## src/rtl/regfile_ctrl_pkg.sv

```systemverilog
// Shared types and constants for the register-file sequencer/arbiter.
//   state_t : controller state (sweeping zeros vs. serving requesters)
//   NREQ    : number of requesters sharing the register file
package regfile_ctrl_pkg;

    localparam int unsigned NREQ = 2;

    typedef enum logic [0:0] {
        ST_CLEAR = 1'b0,
        ST_RUN   = 1'b1
    } state_t;

endpackage

```

## src/rtl/regfile_ctrl_if.sv

```systemverilog
// Requester-side bus of regfile_ctrl: per-requester request fields packed
// requester i at [i*W +: W], a per-requester grant and a shared tagged response.
//   master : the requesters (drive req_*, receive req_ready and rsp_*)
//   slave  : the controller
interface regfile_ctrl_if #(
    parameter int unsigned N = 32,
    parameter int unsigned M = 2
);
    import regfile_ctrl_pkg::*;

    logic [NREQ-1:0]   req_valid;
    logic [NREQ-1:0]   req_ready;
    logic [NREQ*M-1:0] req_ra;
    logic [NREQ*M-1:0] req_rb;
    logic [NREQ-1:0]   req_we;
    logic [NREQ*M-1:0] req_wa;
    logic [NREQ*N-1:0] req_wd;
    logic [NREQ*N-1:0] req_wmask;
    logic              rsp_valid;
    logic              rsp_id;
    logic [N-1:0]      rsp_v1;
    logic [N-1:0]      rsp_v2;

    modport master (
        output req_valid, req_ra, req_rb, req_we, req_wa, req_wd, req_wmask,
        input  req_ready, rsp_valid, rsp_id, rsp_v1, rsp_v2
    );

    modport slave (
        input  req_valid, req_ra, req_rb, req_we, req_wa, req_wd, req_wmask,
        output req_ready, rsp_valid, rsp_id, rsp_v1, rsp_v2
    );

endinterface

```

## src/rtl/rr_arbiter2.sv

```systemverilog
// Two-way round-robin arbiter with a combinational one-hot grant.
//   clk, rst : clock, synchronous active-high reset (prio -> requester 0)
//   req      : request vector
//   en       : arbitration enable; no grant and no priority change when low
//   gnt      : one-hot grant
//   gnt_id   : index of the granted requester (meaningful when |gnt)
module rr_arbiter2 (
    input  logic       clk,
    input  logic       rst,
    input  logic [1:0] req,
    input  logic       en,
    output logic [1:0] gnt,
    output logic       gnt_id
);

    logic prio;

    always_comb begin
        gnt = 2'b00;
        if (en) begin
            case (req)
                2'b01:   gnt = 2'b01;
                2'b10:   gnt = 2'b10;
                2'b11:   gnt = prio ? 2'b10 : 2'b01;
                default: gnt = 2'b00;
            endcase
        end
        gnt_id = gnt[1];
    end

    // Winner drops to lowest priority.
    always_ff @(posedge clk) begin
        if (rst) begin
            prio <= 1'b0;
        end else if (en && (req != 2'b00)) begin
            prio <= ~gnt_id;
        end
    end

endmodule

```

## src/rtl/regfile_ctrl.sv

```systemverilog
// Sequencer/arbiter in front of a 2-read/1-write register file.
// After reset (or clr) it sweeps zeros through registers 1..2^M-1, then
// serves two requesters round-robin, one request per cycle, and tags the
// 1-cycle-latency read data with the owning requester. Writes to register 0
// are suppressed.
//   clk, rst        : clock, synchronous active-high reset
//   clr             : restart the clear sweep
//   busy            : high while sweeping
//   bus             : requester interface (slave side)
//   rf_r1/r2/w1     : register file read/write addresses
//   rf_mask/wf/w    : register file write mask, write flag, write data
//   rf_v1/v2        : register file read data (one cycle after address)
module regfile_ctrl
    import regfile_ctrl_pkg::*;
#(
    parameter int unsigned N = 32,
    parameter int unsigned M = 2
) (
    input  logic         clk,
    input  logic         rst,
    input  logic         clr,
    output logic         busy,
    regfile_ctrl_if.slave bus,
    output logic [M-1:0] rf_r1,
    output logic [M-1:0] rf_r2,
    output logic [M-1:0] rf_w1,
    output logic [N-1:0] rf_mask,
    output logic         rf_wf,
    output logic [N-1:0] rf_w,
    input  logic [N-1:0] rf_v1,
    input  logic [N-1:0] rf_v2
);

    localparam logic [M-1:0] IDX_LAST  = {M{1'b1}};
    localparam logic [M-1:0] IDX_FIRST = M'(1);

    state_t       state;
    logic [M-1:0] idx;
    logic         rsp_valid_q;
    logic         rsp_id_q;
    logic [1:0]   gnt;
    logic         gnt_id;
    logic [M-1:0] wa_g;

    rr_arbiter2 u_arb (
        .clk    (clk),
        .rst    (rst),
        .req    (bus.req_valid),
        .en     (state == ST_RUN),
        .gnt    (gnt),
        .gnt_id (gnt_id)
    );

    assign busy          = (state == ST_CLEAR);
    assign bus.req_ready = gnt;
    assign bus.rsp_valid = rsp_valid_q;
    assign bus.rsp_id    = rsp_id_q;
    assign bus.rsp_v1    = rf_v1;
    assign bus.rsp_v2    = rf_v2;

    assign wa_g = gnt_id ? bus.req_wa[M +: M] : bus.req_wa[0 +: M];

    always_comb begin
        rf_r1   = '0;
        rf_r2   = '0;
        rf_w1   = '0;
        rf_mask = '0;
        rf_wf   = 1'b0;
        rf_w    = '0;
        unique case (state)
            ST_CLEAR: begin
                rf_wf   = 1'b1;
                rf_w1   = idx;
                rf_mask = '1;
            end
            ST_RUN: begin
                if (gnt != 2'b00) begin
                    rf_r1   = gnt_id ? bus.req_ra[M +: M]    : bus.req_ra[0 +: M];
                    rf_r2   = gnt_id ? bus.req_rb[M +: M]    : bus.req_rb[0 +: M];
                    rf_w1   = wa_g;
                    rf_w    = gnt_id ? bus.req_wd[N +: N]    : bus.req_wd[0 +: N];
                    rf_mask = gnt_id ? bus.req_wmask[N +: N] : bus.req_wmask[0 +: N];
                    // Register 0 is hardwired to zero: address/data still shown.
                    rf_wf   = bus.req_we[gnt_id] && (wa_g != '0);
                end
            end
            default: ;
        endcase
    end

    always_ff @(posedge clk) begin
        if (rst) begin
            state       <= ST_CLEAR;
            idx         <= IDX_FIRST;
            rsp_valid_q <= 1'b0;
            rsp_id_q    <= 1'b0;
        end else begin
            unique case (state)
                ST_CLEAR: begin
                    rsp_valid_q <= 1'b0;
                    if (clr) begin
                        idx <= IDX_FIRST;
                    end else if (idx == IDX_LAST) begin
                        state <= ST_RUN;
                    end else begin
                        idx <= idx + M'(1);
                    end
                end
                ST_RUN: begin
                    // A grant in the same cycle as clr still gets its response.
                    rsp_valid_q <= (gnt != 2'b00);
                    rsp_id_q    <= gnt_id;
                    if (clr) begin
                        state <= ST_CLEAR;
                        idx   <= IDX_FIRST;
                    end
                end
                default: state <= ST_CLEAR;
            endcase
        end
    end

endmodule

```

## src/flat_wrapper.sv

```systemverilog
// flat-port wrapper written by rule: the top's interface ports become plain ports
module regfile_ctrl_flat import regfile_ctrl_pkg::*;
#(
    parameter int unsigned N = 32,
    parameter int unsigned M = 2
)
  (clk, rst, clr, busy, rf_r1, rf_r2, rf_w1, rf_mask, rf_wf, rf_w, rf_v1, rf_v2, bus_req_valid, bus_req_ra, bus_req_rb, bus_req_we, bus_req_wa, bus_req_wd, bus_req_wmask, bus_req_ready, bus_rsp_valid, bus_rsp_id, bus_rsp_v1, bus_rsp_v2);
  regfile_ctrl_if #(.N(N), .M(M)) bus_i ();
  input  logic clk;
  input  logic rst;
  input  logic clr;
  output logic busy;
  output logic [M-1:0] rf_r1;
  output logic [M-1:0] rf_r2;
  output logic [M-1:0] rf_w1;
  output logic [N-1:0] rf_mask;
  output logic rf_wf;
  output logic [N-1:0] rf_w;
  input  logic [N-1:0] rf_v1;
  input  logic [N-1:0] rf_v2;
  input wire logic [$bits(bus_i.req_valid)-1:0] bus_req_valid;
  input wire logic [$bits(bus_i.req_ra)-1:0] bus_req_ra;
  input wire logic [$bits(bus_i.req_rb)-1:0] bus_req_rb;
  input wire logic [$bits(bus_i.req_we)-1:0] bus_req_we;
  input wire logic [$bits(bus_i.req_wa)-1:0] bus_req_wa;
  input wire logic [$bits(bus_i.req_wd)-1:0] bus_req_wd;
  input wire logic [$bits(bus_i.req_wmask)-1:0] bus_req_wmask;
  output wire logic [$bits(bus_i.req_ready)-1:0] bus_req_ready;
  output wire logic [$bits(bus_i.rsp_valid)-1:0] bus_rsp_valid;
  output wire logic [$bits(bus_i.rsp_id)-1:0] bus_rsp_id;
  output wire logic [$bits(bus_i.rsp_v1)-1:0] bus_rsp_v1;
  output wire logic [$bits(bus_i.rsp_v2)-1:0] bus_rsp_v2;
  assign bus_i.req_valid = bus_req_valid;
  assign bus_i.req_ra = bus_req_ra;
  assign bus_i.req_rb = bus_req_rb;
  assign bus_i.req_we = bus_req_we;
  assign bus_i.req_wa = bus_req_wa;
  assign bus_i.req_wd = bus_req_wd;
  assign bus_i.req_wmask = bus_req_wmask;
  assign bus_req_ready = bus_i.req_ready;
  assign bus_rsp_valid = bus_i.rsp_valid;
  assign bus_rsp_id = bus_i.rsp_id;
  assign bus_rsp_v1 = bus_i.rsp_v1;
  assign bus_rsp_v2 = bus_i.rsp_v2;
  regfile_ctrl #(.N(N), .M(M)) u_core (.clk(clk), .rst(rst), .clr(clr), .busy(busy), .bus(bus_i), .rf_r1(rf_r1), .rf_r2(rf_r2), .rf_w1(rf_w1), .rf_mask(rf_mask), .rf_wf(rf_wf), .rf_w(rf_w), .rf_v1(rf_v1), .rf_v2(rf_v2));
endmodule
```

## config.mk

```make
export PLATFORM = ihp-sg13g2
export DESIGN_NAME = regfile_ctrl_flat
export DESIGN_NICKNAME = d
export VERILOG_FILES = /design/src/rtl/regfile_ctrl_pkg.sv /design/src/rtl/regfile_ctrl_if.sv /design/src/rtl/rr_arbiter2.sv /design/src/rtl/regfile_ctrl.sv /design/src/flat_wrapper.sv
export SDC_FILE = /design/constraint.sdc
export NUM_CORES = 1
export LEC_CHECK = 0
export CORE_MARGIN = 24
export CORE_UTILIZATION = 36
export DETAILED_ROUTE_END_ITERATION = 16
export DONT_BUFFER_PORTS = 1
export MAX_ROUTING_LAYER = Metal4
export PLACE_DENSITY_LB_ADDON = 0.2
export SETUP_SLACK_MARGIN = 0.2
export SYNTH_ARGS = -nofsm -noshare
export SYNTH_HDL_FRONTEND = slang
export SYNTH_SLANG_ARGS = --single-unit
```

## constraint.sdc

```tcl
create_clock -name clk -period 1.9 [get_ports clk]
set_input_delay 0.19 -clock clk [delete_from_list [all_inputs] [get_ports clk]]
set_output_delay 0.19 -clock clk [all_outputs]
set_load 0.01 [all_outputs]
```

==> results.md, run 1 <==
- WP data arrival: 1.32 ns
- Synth Instances: ~340
- Max Clk Rate: 0.662 GHz
- Cts hold-fix bufs: 0
- CTS sink count: 6
- Clock transition at path regs: 0.03 ns
- Crit path required time: 1.71 ns
- Slew margin rel.: 0.852
- CP cell instances: buf_1, buf_1, buf_1, buf_1, a22oi_1, o21ai_1
- Leak: 347 nW
- Gr usage total: 0.112
- CP Capture Type: primary output
- Worst Hold Class: input pin to flop
- Warnings from Yosys: 1
- DRT Wirelength: ~13 mm
- Final #Nets: 520
- Main area contributors after synthesis: buf_1, nand2_1, a21oi_1
- Area of the die: 20100 um^2
- CP peak stage delay: 0.24 ns
- Reg2reg path depth: 5
- Clock Latency Late Sink: between 0.15 and 0.2 ns
- Post CTS Setup Buffer Count: 0
- Non-filler cells, final: around 300
- Total length of routed Metal4 wires: between 200 and 300 um
- Fin crit share: 0.796
- Detailed Routing Iterations Pass 1: 4
- Register area share after synthesis: 0.0930
- Max Transition Viols Final: 0
- Largest net degree at the start of global routing: 9
- CTS Root Cell: buf_4
- Final setup fails: 0
- Pwr Density: 133 nW/um^2
- # IOs: 351
- Switch share: 0.285
- Placed cells: approximately 300
- Routed Metal2 length: around 7.1 mm
- Hold WS: a little over 0.08 ns
- Final min period: 1.51 ns
- Mux contribution to synthesized area: 0
- Area growth, synth to finish: -11.5%
- Worst Skew: 0.00200 ns
- Final Hold Viols: 0
- Post-synthesis xor/xnor area fraction: 0
- First-pass GRT wire length: between 15 and 20 mm
- Wire per inst: 41.7 um
- ANT cells: 0
- CTS Buffer Depth: 2
- Status: finished, final reports clean
- H-tree Lvls: 1
- Reg2reg setup slack: roughly 0.9 ns
- CTS tree: done
- Ys flop type: dfrbpq_1
- Compound-Gate Fraction of Synth Area: 0.350
- DP Wirelength: ~12 mm
- CP max stage cell: dfrbpq_1
- RSZ-0062 raised after global routing: no
- Startpoint types: flop
- Int Power: 0.266 mW
- Largest family of logic cells by synthesized area: compound AO/OA/AOI/OAI gates
- Hold path cells: 1
- Yosys reg bits: 6
- Simple-gate share of the synthesized area: 0.282
- Reg2reg start: u_core.state
- Port bufs: 0
- Iter 0 DRT Violations: about 110
- Crit Path Class: flop to primary output
- Share of cells above drive strength 1: 0.0391
- Core Rows: 24
- Comb pwr share: 0.286
- CTS buffer count: 3
- Vias in the first global route: 2057
- Crit path max fanout: 8
- DR WL Metal3: 5.45 mm
- Dominant cell type by area after synthesis: buf_1
- DR vias: between 2000 and 2500
- Core area: 8490 um^2
- Final ANT Viol Nets: 0
- R2r endpoint: u_core.u_arb.prio
- Hold endpoint: u_core.bus.rsp_id
- Seq pwr share: 0.477
- GPL Wtd Cong: between 0.7 and 0.8
- Max_cap viols: 0
- Worst-margin pin slew: 0.371 ns
- Hold_sp: rst
- Tap cell count: 0
- DRC violations left: 0
- Initial antenna violation count: 0
- Average size of a mapped cell: 9.22 um^2
- Die Width: 142 um
- Area fraction of the dominant cell type after synthesis: 0.170
- Top Metal Used: Metal4
- Initial cell density of the core: 0.372
- Cell Area, Synth: approximately 3200 um^2
- Post-route cell area: 2800 um^2
- CP most frequent cell: buf_1
- Via/cell ratio: 6.78
- Die height: 142 um
- Cts repair resizes: 0
- Peak supply drop: ~2.5 mV
- Placed Area: 2750 um^2
- Max-fanout violation count: 0
- GRT overflow: 0
- Total negative slack: 0 ns
- P_sw: roughly 0.11 mW
- Clock group share of total power: 0.237
- Distinct cells, synth: 19
[synth_stat cells, types with 2 or more instances]
| master | number |
|---|---|
| buf_1 | 74 |
| nand2_1 | 73 |
| a21oi_1 | 45 |
| nor2_1 | 37 |
| a22oi_1 | 35 |
| o21ai_1 | 35 |
| buf_2 | 13 |
| buf_8 | 6 |
| dfrbpq_1 | 6 |
| inv_1 | 5 |
| and2_1 | 3 |
| buf_4 | 2 |
| nor2b_1 | 2 |
| or2_1 | 2 |
[state kept, by name (all words and copies together) (netlist names)]
register	flops
u_core.idx	2
u_core.u_arb.prio	1
u_core.state	1
u_core.bus.rsp_valid	1
u_core.bus.rsp_id	1
[through the flow]
step                setup slack [ns]  power, mW  utilization
global route                   0.225      0.397        0.330
detailed placement             0.500      0.286        0.324
finish                         0.389      0.372        0.330
floorplan                      0.960      0.307            -
CTS                            0.319      0.375        0.329
global placement               0.564      0.285        0.324
[power by group through the flow]
stage | sequential, mW | combinational, mW | clock, mW
final | 0.178 | 0.107 | 0.0882
after global placement | 0.179 | 0.106 | 0
after global routing | 0.178 | 0.122 | 0.0970
after floorplan | 0.178 | 0.129 | 0
after CTS | 0.178 | 0.108 | 0.0894
after detailed placement | 0.179 | 0.107 | 0
[logic make-up (layout without fill, tap and decap cells)]
kind of cell,count (synthesis),in the layout
simple gates,120,120
compound gates,115,115
buf+inv,101,60
flops,6,6
other cells,1,6
[critical path: cells and delay by family, from the launching register on]
family	cells	cell delay, ns
flip-flops	1	0.24
buffers and inverters	4	0.64
AO/OA/AOI/OAI	2	0.27
[area by class of cell]
cell class              instances  area [um^2]
repair buffers                 51          383
flip-flops and latches          6          294
tie cells                       6         43.5
clock buffers                   3         43.5
multi-input cells             235         2000
fillers                       658         5690
inverters                       6         38.1
[worst max path at each step]
stage	startpoint	end	slack [ns]	cells after the start
after floorplan	bus_req_valid[1]	rf_mask[0]	0.96	6
after global routing	u_core.state	rf_w[18]	0.22	7
after CTS	u_core.state	rf_w[18]	0.32	7
final	u_core.state	rf_mask[4]	0.39	6
after detailed placement	u_core.state	rf_w[18]	0.50	7
after global placement	u_core.state	rf_mask[4]	0.56	6
[layer usage]
metal,up-vias,GRT usage
Metal1,1013,-
Metal3,68,0.123
Metal5,-,-
Metal4,0,0.00397
Metal2,1001,0.204
[cells in the final DEF, fill, tap and decap left out, drive strengths merged, types with 3 or more instances in the layout]
master,netlist,layout
and2,3,3
nor2,37,37
a21oi,45,45
nand2,74,74
dfrbpq,6,6
tiehi,1,6
a22oi,35,35
o21ai,35,35
inv,6,6
buf,95,54
Power figures use the tool's default switching activity.
==> run 2: changes to the inputs <==
==> constraint.sdc (replaced) <==
create_clock -name clk -period 1.3 [get_ports clk]
set_input_delay 0.13 -clock clk [delete_from_list [all_inputs] [get_ports clk]]
set_output_delay 0.13 -clock clk [all_outputs]
set_load 0.01 [all_outputs]
==> run 2 against run 1 <==
Effect of this change: die area unchanged; sequential power rose by 46%; power up 64%; count of clock-buffer cells in the layout unchanged; clock skew decreased by 0.0011 ns; first-iteration DRC count up 47%; worst hold slack worse by 0.060 ns; critical path depth is 2 higher; via count up 6.0%; cell count rose by 8.5%; largest cell class unchanged.
==> results.md, run 2 (same netlist as run 1, synthesis figures left out) <==
- Status: finished, final reports clean
- Max_cap viols: 0
- Final ANT Viol Nets: 0
- Int Power: about 0.43 mW
- Core area: ~8500 um^2
- Worst Skew: about 0.00094 ns
- Wire per inst: ~42 um
- Post-layout util: 0.490
- Clock group share of total power: 0.208
- Tap cell count: 0
- Die Width: 142 um
- WP data arrival: approximately 1.1 ns
- Largest net degree at the start of global routing: 9
- Crit path required time: 1.17 ns
- Max Transition Viols Final: 0
- CP peak stage delay: 0.19 ns
- DR vias: roughly 2200
- Leak: 305 nW
- Clock transition at path regs: 0.03 ns
- Die height: 142 um
- Initial cell density of the core: 0.372
- Slew margin rel.: 0.909
- CTS buffer count: 3
- Clock Latency Late Sink: 0.16 ns
- Layout fillers: roughly 550
- CTS Buffer Depth: 2
- GRT overflow: 0
- ANT cells: 0
- CP Capture Type: primary output
- Pwr Density: between 100 and 150 nW/um^2
- Worst-margin pin slew: 0.228 ns
- Switch share: 0.290
- Hold WS: 0.0216 ns
- Core Rows: 24
- Top reg by flops: u_core.idx
- CTS Root Cell: buf_4
- Via/cell ratio: 6.62
- Port bufs: 0
- Startpoint types: flop
- CTS tree: done
- CP cell instances: and2_1, nand2_2, inv_8, buf_8, buf_1, buf_8, nand2_1, a21oi_2
- DRT Wirelength: 14.0 mm
- H-tree Lvls: 1
- Vias in the first global route: 2182
- Fin crit share: 0.911
- Final min period: 1.18 ns
- CP max stage cell: dfrbpq_2
- Pwr Total: between 0.6 and 0.7 mW
- Iter 0 DRT Violations: 165
- P_sw: between 0.15 and 0.2 mW
- # IOs: about 350
- GPL Wtd Cong: ~0.75
- Crit path max fanout: 7
- CP most frequent cell: buf_8
- CP top delay family: buffers and inverters
- Crit Path Class: flop to primary output
- Peak supply drop: 2.61 mV
- Max Clk Rate: 0.844 GHz
- Gr usage total: 0.119
- DP Wirelength: about 12 mm
- Comb pwr share: 0.368
- Most frequent cells in the layout: nand2_2, a21oi_2, nor2_1
- Area of the die: 20100 um^2
- Area growth, synth to finish: 31.6%
- Detailed Routing Iterations Pass 1: 6
- Share of cells above drive strength 1: 0.438
- Max-fanout violation count: 0
- RSZ-0062 raised after global routing: yes
- Most common cell after layout, fill and taps aside: nand2_2
- Initial antenna violation count: 0
- Cts hold-fix bufs: 0
- DRC violations left: 0
- Final Hold Viols: 0
- Worst Hold Class: input pin to flop
- Worst Path Buf+Inv: 4
- CTS sink count: 6
- First-pass GRT wire length: 18.4 mm
- Final setup fails: 0
- Seq pwr share: 0.424
- Max FFs per register: 2
- Total negative slack: 0 ns
- Final #Nets: 546
==> run 2: cell types whose count changed in the layout (fill, tap and decap cells not counted), moves of 12 or more <==
cell,before,now
buf_8,0,16
nand2_2,1,50
a21oi_2,0,38
a21oi_1,45,7
nand2_1,73,24
buf_1,44,26
buf_16,0,12
==> run 2: timing repair <==
item | 4_1_cts | 5_1_grt
pin swaps | 68 | 70
gates resized for setup | 117 | 62
endpoints found under the setup margin | 68 | 71
setup buffers | 17 | 3
==> run 2: power groups by stage <==
stage               Combinational, mW  Sequential, mW  Clock [mW]
floorplan                       0.189           0.260           0
global placement                0.161           0.261           0
detailed placement              0.162           0.261           0
CTS                             0.199           0.259       0.129
global route                    0.247           0.260       0.142
finish                          0.225           0.259       0.127
==> run 2: routing by layer <==
metal / vias up / routed length, um / global-route usage / part of all wire
Metal5: - / 0 / - / 0
Metal1: 1069 / - / - / -
Metal3: 83 / 5640 / 0.124 / 0.40
Metal4: 0 / 366 / 0.00397 / 0.026
Metal2: 1054 / 8020 / 0.228 / 0.57
==> run 2: cell type report <==
type                            count  area, um^2  area share
Timing Repair Buffer               77        1350       0.324
Sequential cell                     6         298      0.0715
Multi-Input combinational cell    235        2380       0.573
Tie cell                            6        43.5      0.0105
Inverter                            6        45.4      0.0109
Clock buffer                        3        43.5      0.0105
==> run 2: per-stage QoR <==
stage               cell area (um^2)  cells  setup WS, ns
detailed placement              2860    310         0.110
finish                          4160    333         0.115
CTS                             3700    330        0.0962
global route                    4160    333        0.0429
floorplan                       3200    348         0.437
global placement                2860    310         0.134
==> run 2: final timing paths <==
| check | start | to | slack [ns] | cells after the start |
|---|---|---|---|---|
| max | u_core.state | rf_w[26] | 0.12 | 8 |
| min | rst | u_core.bus.rsp_id | 0.02 | 1 |
| max reg2reg | u_core.state | u_core.u_arb.prio | 0.41 | 7 |
| min reg2reg | u_core.idx[1] | u_core.idx[1] | 0.31 | 2 |
